### config.mk
export PLATFORM = ihp-sg13g2
export DESIGN_NAME = muldiv_unit
export DESIGN_NICKNAME = d
export VERILOG_FILES = /design/src/rtl/muldiv_pkg.sv /design/src/rtl/muldiv_step.sv /design/src/rtl/muldiv_unit.sv
export SDC_FILE = /design/constraint.sdc
export NUM_CORES = 2
export LEC_CHECK = 0
export BUFFER_PORTS_ARGS = -buffer_cell sg13g2_buf_2
export CORE_MARGIN = 17
export CORE_UTILIZATION = 55
export CTS_CLUSTER_SIZE = 4
export DETAILED_ROUTE_END_ITERATION = 8
export GPL_TIMING_DRIVEN = 0
export PLACE_DENSITY = 0.82
export SYNTH_ARGS = -nofsm -noshare
export SYNTH_HDL_FRONTEND = slang
export SYNTH_SLANG_ARGS = --single-unit
### constraint.sdc
create_clock -name clk -period 3.4 [get_ports clk]
set_clock_uncertainty 0.1 [all_clocks]
set_input_delay 0.17 -clock clk [delete_from_list [all_inputs] [get_ports clk]]
set_output_delay 0.17 -clock clk [all_outputs]
set_load 0.01 [all_outputs]
### src/rtl/muldiv_pkg.sv
// rtl/muldiv_pkg.sv - shared types and op predicates for the iterative multiply/divide unit
package muldiv_pkg;

  typedef enum logic [2:0] {
    OP_MUL    = 3'b000,
    OP_MULH   = 3'b001,
    OP_MULHSU = 3'b010,
    OP_MULHU  = 3'b011,
    OP_DIV    = 3'b100,
    OP_DIVU   = 3'b101,
    OP_REM    = 3'b110,
    OP_REMU   = 3'b111
  } op_e;

  typedef enum logic [2:0] {
    S_IDLE,
    S_PREP,
    S_CALC,
    S_FIX,
    S_DONE
  } state_e;

  function automatic logic is_div(input op_e op);
    return op[2];
  endfunction

  function automatic logic is_signed_a(input op_e op);
    return (op == OP_MULH) || (op == OP_MULHSU) || (op == OP_DIV) || (op == OP_REM);
  endfunction

  function automatic logic is_signed_b(input op_e op);
    return (op == OP_MULH) || (op == OP_DIV) || (op == OP_REM);
  endfunction

endpackage

### src/rtl/muldiv_step.sv
// rtl/muldiv_step.sv - one bit of shift-add multiply or restoring divide
module muldiv_step #(
  parameter int Nbits = 64
) (
  input  logic             div,
  input  logic [Nbits-1:0] hi,
  input  logic [Nbits-1:0] lo,
  input  logic [Nbits-1:0] operand,
  output logic [Nbits-1:0] hi_next,
  output logic [Nbits-1:0] lo_next
);

  logic [Nbits:0] sum;
  logic [Nbits:0] rem_sh;
  logic [Nbits:0] diff;

  // hi is the partial product / partial remainder, lo the multiplier / quotient
  always_comb begin
    sum    = {1'b0, hi} + (lo[0] ? {1'b0, operand} : '0);
    rem_sh = {hi, lo[Nbits-1]};
    diff   = rem_sh - {1'b0, operand};
    if (div) begin
      hi_next = diff[Nbits] ? rem_sh[Nbits-1:0] : diff[Nbits-1:0];
      lo_next = {lo[Nbits-2:0], ~diff[Nbits]};
    end else begin
      hi_next = sum[Nbits:1];
      lo_next = {sum[0], lo[Nbits-1:1]};
    end
  end

endmodule

### src/rtl/muldiv_unit.sv
// rtl/muldiv_unit.sv - iterative RV M-extension multiply/divide unit with busy/done handshake
module muldiv_unit
  import muldiv_pkg::*;
#(
  parameter int Nbits = 64,
  parameter int BPC   = 1
) (
  input  logic             clk,
  input  logic             rst,
  input  logic             start,
  input  logic [2:0]       op,
  input  logic [Nbits-1:0] a,
  input  logic [Nbits-1:0] b,
  input  logic             kill,
  output logic             busy,
  output logic             done,
  output logic [Nbits-1:0] result
);

  localparam int C  = Nbits / BPC;
  localparam int CW = $clog2(C);
  localparam logic [CW-1:0]    LAST    = CW'(C - 1);
  localparam logic [Nbits-1:0] MOST_NEG = {1'b1, {(Nbits-1){1'b0}}};

  state_e           state;
  op_e              op_q;
  logic [Nbits-1:0] hi_q;
  logic [Nbits-1:0] lo_q;
  logic [Nbits-1:0] b_q;
  logic             neg_q;
  logic [CW-1:0]    cnt_q;

  logic [Nbits-1:0] hi_c [0:BPC];
  logic [Nbits-1:0] lo_c [0:BPC];

  assign hi_c[0] = hi_q;
  assign lo_c[0] = lo_q;

  for (genvar g = 0; g < BPC; g++) begin : g_step
    muldiv_step #(.Nbits(Nbits)) u_step (
      .div     (is_div(op_q)),
      .hi      (hi_c[g]),
      .lo      (lo_c[g]),
      .operand (b_q),
      .hi_next (hi_c[g+1]),
      .lo_next (lo_c[g+1])
    );
  end

  // PREP: lo_q/b_q still hold the raw operands here
  logic             sa, sb, prep_neg, special;
  logic [Nbits-1:0] mag_a, mag_b, special_res;

  always_comb begin
    sa       = is_signed_a(op_q) & lo_q[Nbits-1];
    sb       = is_signed_b(op_q) & b_q[Nbits-1];
    mag_a    = sa ? -lo_q : lo_q;
    mag_b    = sb ? -b_q : b_q;
    prep_neg = (op_q == OP_REM) ? sa : (sa ^ sb);
    special  = 1'b0;
    special_res = '0;
    if (is_div(op_q) && (b_q == '0)) begin
      special     = 1'b1;
      special_res = op_q[1] ? lo_q : '1;
    end else if (((op_q == OP_DIV) || (op_q == OP_REM)) && (lo_q == MOST_NEG) && (b_q == '1)) begin
      special     = 1'b1;
      special_res = op_q[1] ? '0 : lo_q;
    end
  end

  // FIX: hi_q:lo_q is the magnitude product, or remainder:quotient
  logic [2*Nbits-1:0] prod;
  logic [Nbits-1:0]   div_sel, fix_res;

  always_comb begin
    prod    = {hi_q, lo_q};
    if (neg_q) prod = -prod;
    div_sel = op_q[1] ? hi_q : lo_q;
    if (neg_q) div_sel = -div_sel;
    if (is_div(op_q))
      fix_res = div_sel;
    else if (op_q == OP_MUL)
      fix_res = prod[Nbits-1:0];
    else
      fix_res = prod[2*Nbits-1:Nbits];
  end

  always_ff @(posedge clk or negedge rst) begin
    if (!rst) begin
      state  <= S_IDLE;
      op_q   <= OP_MUL;
      hi_q   <= '0;
      lo_q   <= '0;
      b_q    <= '0;
      neg_q  <= 1'b0;
      cnt_q  <= '0;
      busy   <= 1'b0;
      done   <= 1'b0;
      result <= '0;
    end else if (kill) begin
      state <= S_IDLE;
      busy  <= 1'b0;
      done  <= 1'b0;
    end else begin
      done <= 1'b0;
      case (state)
        S_IDLE, S_DONE: begin
          if (start) begin
            op_q  <= op_e'(op);
            lo_q  <= a;
            b_q   <= b;
            hi_q  <= '0;
            state <= S_PREP;
            busy  <= 1'b1;
          end else begin
            state <= S_IDLE;
          end
        end
        S_PREP: begin
          if (special) begin
            result <= special_res;
            state  <= S_DONE;
            busy   <= 1'b0;
            done   <= 1'b1;
          end else begin
            lo_q  <= mag_a;
            b_q   <= mag_b;
            hi_q  <= '0;
            neg_q <= prep_neg;
            cnt_q <= '0;
            state <= S_CALC;
          end
        end
        S_CALC: begin
          hi_q  <= hi_c[BPC];
          lo_q  <= lo_c[BPC];
          cnt_q <= cnt_q + CW'(1);
          if (cnt_q == LAST) state <= S_FIX;
        end
        S_FIX: begin
          result <= fix_res;
          state  <= S_DONE;
          busy   <= 1'b0;
          done   <= 1'b1;
        end
        default: begin
          state <= S_IDLE;
          busy  <= 1'b0;
        end
      endcase
    end
  end

endmodule
-- Yosys cells after proc, flatten, opt, wreduce, memory -nomap -nowiden
Cells that the tools add are included.
- register bits after elaboration: 271
- logic and storage cells: 111
- $add $sub $neg: 7
- equality and inequality tests: 20
- muxes and demuxes: 43
- bitwise logic cells: 6
- reductions and logical operators: 25
- operator list (kind ; number):
    64-bit two-way mux ; 21
    64-bit case mux with 3 select lines ; 2
    64-bit case mux with 2 select lines ; 2
    64-bit negation ; 3
    64-bit equality test (second input constant) ; 2
    128-bit two-way mux ; 1
    128-bit negation ; 1
    64-bit by 65-bit adder with 65-bit output ; 1
    65-bit by 64-bit subtractor with 65-bit output ; 1
    64-bit logical NOT ; 1
    3-bit AND reduction ; 5
    2-bit inequality test (second input constant) ; 6
    3-bit case mux with 4 select lines ; 1
    6-bit case mux with 2 select lines ; 1
    5-bit AND reduction ; 2
    3-bit by 2-bit equality test with 1-bit output (second input constant) ; 3
    3-bit equality test (second input constant) ; 3
    1-bit two-way mux ; 9
    3-bit two-way mux ; 3
    3-bit inequality test (second input constant) ; 3
    6-bit by 1-bit adder with 6-bit output (second input constant) ; 1
    3-bit by 1-bit equality test with 1-bit output (second input constant) ; 2
    6-bit equality test (second input constant) ; 1
    3-bit logical NOT ; 2
    12 further kinds ; 24

-- Longest topological paths before layout
- depth in word-level cells: 9
- mapped depth: 26
- depth with buffers taken out: 16

-- Cells and area by module
A second synthesis with hierarchy kept.
- cell total of the unflattened synthesis: 5544
- area total of the unflattened synthesis: 65272.3 µm²
- by module, submodules not included (module ; times used ; cells an instance ; area each (µm²) ; seq. area each (µm²)):
    muldiv_unit ; 1 ; 3258 ; 42923.0 ; 13276.0
    muldiv_step ; 1 ; 2286 ; 22349.3 ; 0.0

-- Worst setup path before layout
No wires, ideal clock.
- path type: register -> register
- from: register lo_q[1]
- to: register result[59]
- setup time: 128 ps
- arrival: 2502 ps
- data required time: 3172 ps
- slack: 671 ps
- cell stages (with the launch flop): 22
- buffers on the path: 8
- cell sequence: dfrbpq_1 buf_16 or3_1 buf_2 nand3b_1 buf_2 or4_1 buf_4 nor4_2 buf_4 nand4_1 buf_2 nor4_2 nand4_1 buf_1 or3_1 buf_2 o21ai_1 xor2_1 a221oi_1 o21ai_1 a22oi_1
- longest elaborated chain between the ends: 7
- elaborated cells between the ends (all ways): 18
- those cells by class: add/sub: 2; eq/ne: 2; mux: 11; reduce/logical: 3
- RTL lines (what ; RTL line ; source):
    start: declaration ; muldiv_unit.sv:28 ; logic [Nbits-1:0] lo_q;
    start signal: assignment ; muldiv_unit.sv:126 ; lo_q <= mag_a;
    start signal: assignment ; muldiv_unit.sv:136 ; lo_q <= lo_c[BPC];
    parallel branches: the longest is 7 deep, another holds 128-bit negation ; -- ;
    end signal: assignment ; muldiv_unit.sv:121 ; result <= special_res;
    end signal: assignment ; muldiv_unit.sv:141 ; result <= fix_res;
    end: declaration ; muldiv_unit.sv:17 ; output logic [Nbits-1:0] result
Several ways; the timed one is not identified. The select of a mux whose other input is x is not followed.
A chain may end at the register's enable or synchronous reset.

-- Final worst setup path
- from: register hi_q[1]
- to: register lo_q[0]
- longest elaborated chain between the ends: 4
- RTL lines (what ; RTL line ; source):
    start: declaration ; muldiv_unit.sv:27 ; logic [Nbits-1:0] hi_q;
    start signal: assignment ; muldiv_unit.sv:135 ; hi_q <= hi_c[BPC];
    65-bit by 64-bit subtractor with 65-bit output ; muldiv_step.sv:21 ; diff = rem_sh - {1'b0, operand};
    1-bit NOT ; muldiv_step.sv:24 ; lo_next = {lo[Nbits-2:0], ~diff[Nbits]};
    64-bit two-way mux ; muldiv_step.sv:22 ; if (div) begin
    64-bit case mux with 3 select lines ; muldiv_unit.sv:106 ; case (state)
No other way between the ends.

==> metrics <==
status finished with violations; failing checks DRC, fanout limit, setup timing; Tot GR Track Use 0.2441; most frequent cells in the layout 929 x buf_1, 779 x o21ai_1, 451 x nand2_1; clock latency on the worst-skew pair 0.41 ns; largest net degree at the start of global routing 17; hold crit path type in2reg; H-tree depth 4; Arr. time, crit path around 3.8 ns; Pleak 2629 nW; WL Metal4 approximately 66 mm; syn_area_per_cell about 12 sq um; CP bufs+invs 10; Psw roughly 8.5 mW; die width approximately 370 um; post-synthesis cell area between 60,000 and 70,000 sq um; startpoint types flop; core area approximately 110,000 sq um; Least-Margin Pin Slew 0.5612 ns; Final nets between 6,000 and 7,000; fraction of synthesized area in multiplexers 0.03562; first-pass GRT wire length approximately 360 mm; setup violators final 241; Clock Root Buffer buf_16; gr ovfl total 0; DR vias about 50,000; final worst path period need around 3.7 ns; crit path capture type flop; CTS buffer count 85; peak supply drop between 10 and 15 mV; Slew HR 0.7762; setup ws final -0.2898 ns; simple-gate share of the synthesized area 0.2617; RSZ-0062 raised after global routing yes; Net Count, Synth 5,267; hold path cells 3; DR iter-0 viols roughly 9,000; CTS tree built; Bufs on Longest Clock Path 3; MaxCap Viol Count 0; n_taps 0; sequential share of power 0.241; CP max stage delay around 0.28 ns; Sum Neg Setup Slack -27.05 ns; initial antenna violation count 1; Metal2 wire length 90.02 mm; final hold vios 0; IO buf count a little under 200; #FFs+latches synth about 270; Top Family by Delay on Critical Path compound AO/OA/AOI/OAI gates; fill count 4,859; crit path kind reg2reg; Levels on crit path 24; Total Wirelength ~280 mm; vias in the first global route approximately 42,000; hpwl dp just over 200 mm; Num Clock Sinks ~270; number of placement rows 87; DR WL/cell approximately 44 um; maximum fanout along the worst path 8; Initial DRT Pass Iterations 8; DR WL Metal3 about 110 mm; largest family of logic cells by synthesized area simple AND/OR/NAND/NOR gates; clock slew at reported path FFs around 0.020 ns; Sw Ratio 0.3951; FMAX about 270 MHz; Layout area overhead 28.89%; Slew Viols, Final 0; Total Power roughly 21 mW; DR vias/cell roughly 8; DR DRC count 2; crit path cell chain buf_2 -> buf_8 -> nand2b_1 -> a221oi_1 -> a221oi_1 -> buf_2 -> nand3_1 -> a221oi_1 -> buf_2 -> o21ai_1 -> buf_2 -> a21oi_2 -> nor4_2 -> nor4_2 -> nor3_2 -> xnor2_1 -> buf_2 -> buf_8 -> buf_16 -> buf_8 -> buf_16 -> mux2_2 -> a22oi_1 -> o21ai_1; Clock Power Share 0.269; max-fanout violation count 1; Int Pwr 12.99 mW; Antenna diodes 0; post-synthesis compound-gate area fraction 0.2553; gp weighted congestion between 0.6 and 0.7; post-synthesis sequential area ratio 0.2190; Routed Antenna Nets 0; WP data required 3.52 ns; Die H ~370 um; DP Cell Count between 5,000 and 6,000; area of the die 134,000 sq um; Comb power frac 0.490; synth warn 1; share of layout cells above drive strength 1 0.1437; crit-path most repeated cell buf_2; FF-to-FF path depth 24; Boundary Pins ~200; final period utilization 1.085; Pwr Density about 270 nW/um^2; CP max stage cell a22oi_1; Starting Density 0.5558; Mapped Cells just over 5,000; final core occ 0.7164; Post-Layout Cell Count 6,257; commonest non-fill, non-tap cell in the layout buf_1; XOR/XNOR Fraction of Synth Area 0.1049; Cell variety after synth 37
-- sequential cells by signal, indices dropped and copies added, names as in the netlist --
signal and flops:
done 1, cnt_q 6, busy 1, b_q 64, state 3, op_q 3, result 64, neg_q 1
hi_q 64, lo_q 64
-- through the flow --
stage	worst slack (ns)	hold slack [ns]	instance area (sq um)
final	-0.2898	0.03726	78140
after global routing	-0.2944	0.005700	78140
after CTS	0.0009066	0.008046	74200
after detailed placement	-2.679	0.1769	66010
after global placement	-0.8655	0.1725	62420
after floorplan	0.6706	0.1670	60630
-- cells in the mapped netlist --
| master | instances | share of area |
|---|---|---|
| xor2_1 | 110 | 0.026 |
| or4_1 | 17 | 0.0041 |
| buf_4 | 54 | 0.013 |
| nand2_2 | 2 | 0.00036 |
| or3_1 | 28 | 0.0059 |
| and3_1 | 12 | 0.0025 |
| nor2b_1 | 111 | 0.017 |
| a21oi_1 | 326 | 0.049 |
| inv_1 | 199 | 0.018 |
| nor2_1 | 420 | 0.050 |
| nor4_2 | 9 | 0.0032 |
| and2_1 | 65 | 0.0097 |
| nor4_1 | 59 | 0.011 |
| dfrbpq_1 | 271 | 0.22 |
| nor3_1 | 205 | 0.031 |
| nand2_1 | 466 | 0.056 |
| inv_2 | 4 | 0.00048 |
| nor2b_2 | 2 | 0.00042 |
| inv_4 | 1 | 0.00018 |
| a21o_1 | 90 | 0.019 |
| nand3b_1 | 19 | 0.0040 |
| xnor2_1 | 328 | 0.079 |
| nor2_2 | 3 | 0.00054 |
| buf_16 | 1 | 0.00075 |
| buf_8 | 27 | 0.011 |
| a21oi_2 | 2 | 0.00048 |
| nand4_1 | 55 | 0.0099 |
| buf_1 | 439 | 0.053 |
| nand2b_1 | 125 | 0.019 |
| nand3_1 | 164 | 0.025 |
| and4_1 | 12 | 0.0029 |
| a22oi_1 | 202 | 0.036 |
| buf_2 | 188 | 0.028 |
| or2_1 | 74 | 0.011 |
| o21ai_1 | 779 | 0.12 |
| a221oi_1 | 144 | 0.034 |
| mux2_1 | 119 | 0.036 |
-- layer usage --
layer,vias up,part of all wire,global-route usage
Metal4,1304,0.24,0.1035
Metal2,22020,0.33,0.5039
Metal3,6911,0.39,0.3725
Metal1,20070,-,-
Metal5,-,0.046,0.01702
-- layout make-up --
type | instances | area (sq um) | share of cell area
plain buffers | 685 | 6958 | 0.08905
clock buffers | 97 | 4400 | 0.05631
clock inverters | 1 | 5.443 | 0.00006966
inverters | 204 | 1159 | 0.01484
multi-input cells | 3948 | 40360 | 0.5165
flip-flops and latches | 271 | 13290 | 0.1701
repair buffers | 1051 | 11970 | 0.1532
-- tightest hold or removal path, stage by stage --
cell	delay, ns
buf_2	0.08
o21ai_1	0.12
a22oi_1	0.07
-- final timing paths --
kind | startpoint | slack (ns) | endpoint
max | hi_q[1]$_DFFE_PN0P_ | -0.29 | lo_q[0]$_DFFE_PN0P_
min | b[2] | 0.04 | b_q[2]$_DFFE_PN0P_
max reg2reg | hi_q[1]$_DFFE_PN0P_ | -0.29 | lo_q[0]$_DFFE_PN0P_
min reg2reg | result[62]$_DFFE_PN0P_ | 0.19 | result[62]$_DFFE_PN0P_
max in group asynchronous | rst | 1.75 | cnt_q[1]$_DFFE_PN0P_
min in group asynchronous | rst | 0.40 | result[8]$_DFFE_PN0P_
-- power groups by stage --
stage	Sequential, mW	Combinational (mW)	Clock (mW)
floorplan	5.14	5.71	0
global placement	5.21	7.98	0
detailed placement	5.17	8.81	0
CTS	5.14	9.21	5.65
global route	5.21	10.7	5.86
finish	5.19	10.5	5.77
-- cells by family after synthesis --
group,Yosys count
and+or+nand+nor,1848
AOI/OAI and AO/OA,1543
muxes,119
buffers and inverters,913
DFF,271
xor gates and xnor gates,438
-- repair_timing --
action,in CTS,in global routing
setup buffers,84,159
setup endpoints to repair,261,255
hold buffers,127,0
resized for setup,260,377
pin swaps,37,168
hold endpoints to repair,127,0
Note: power is estimated with default switching activity, not from simulation.
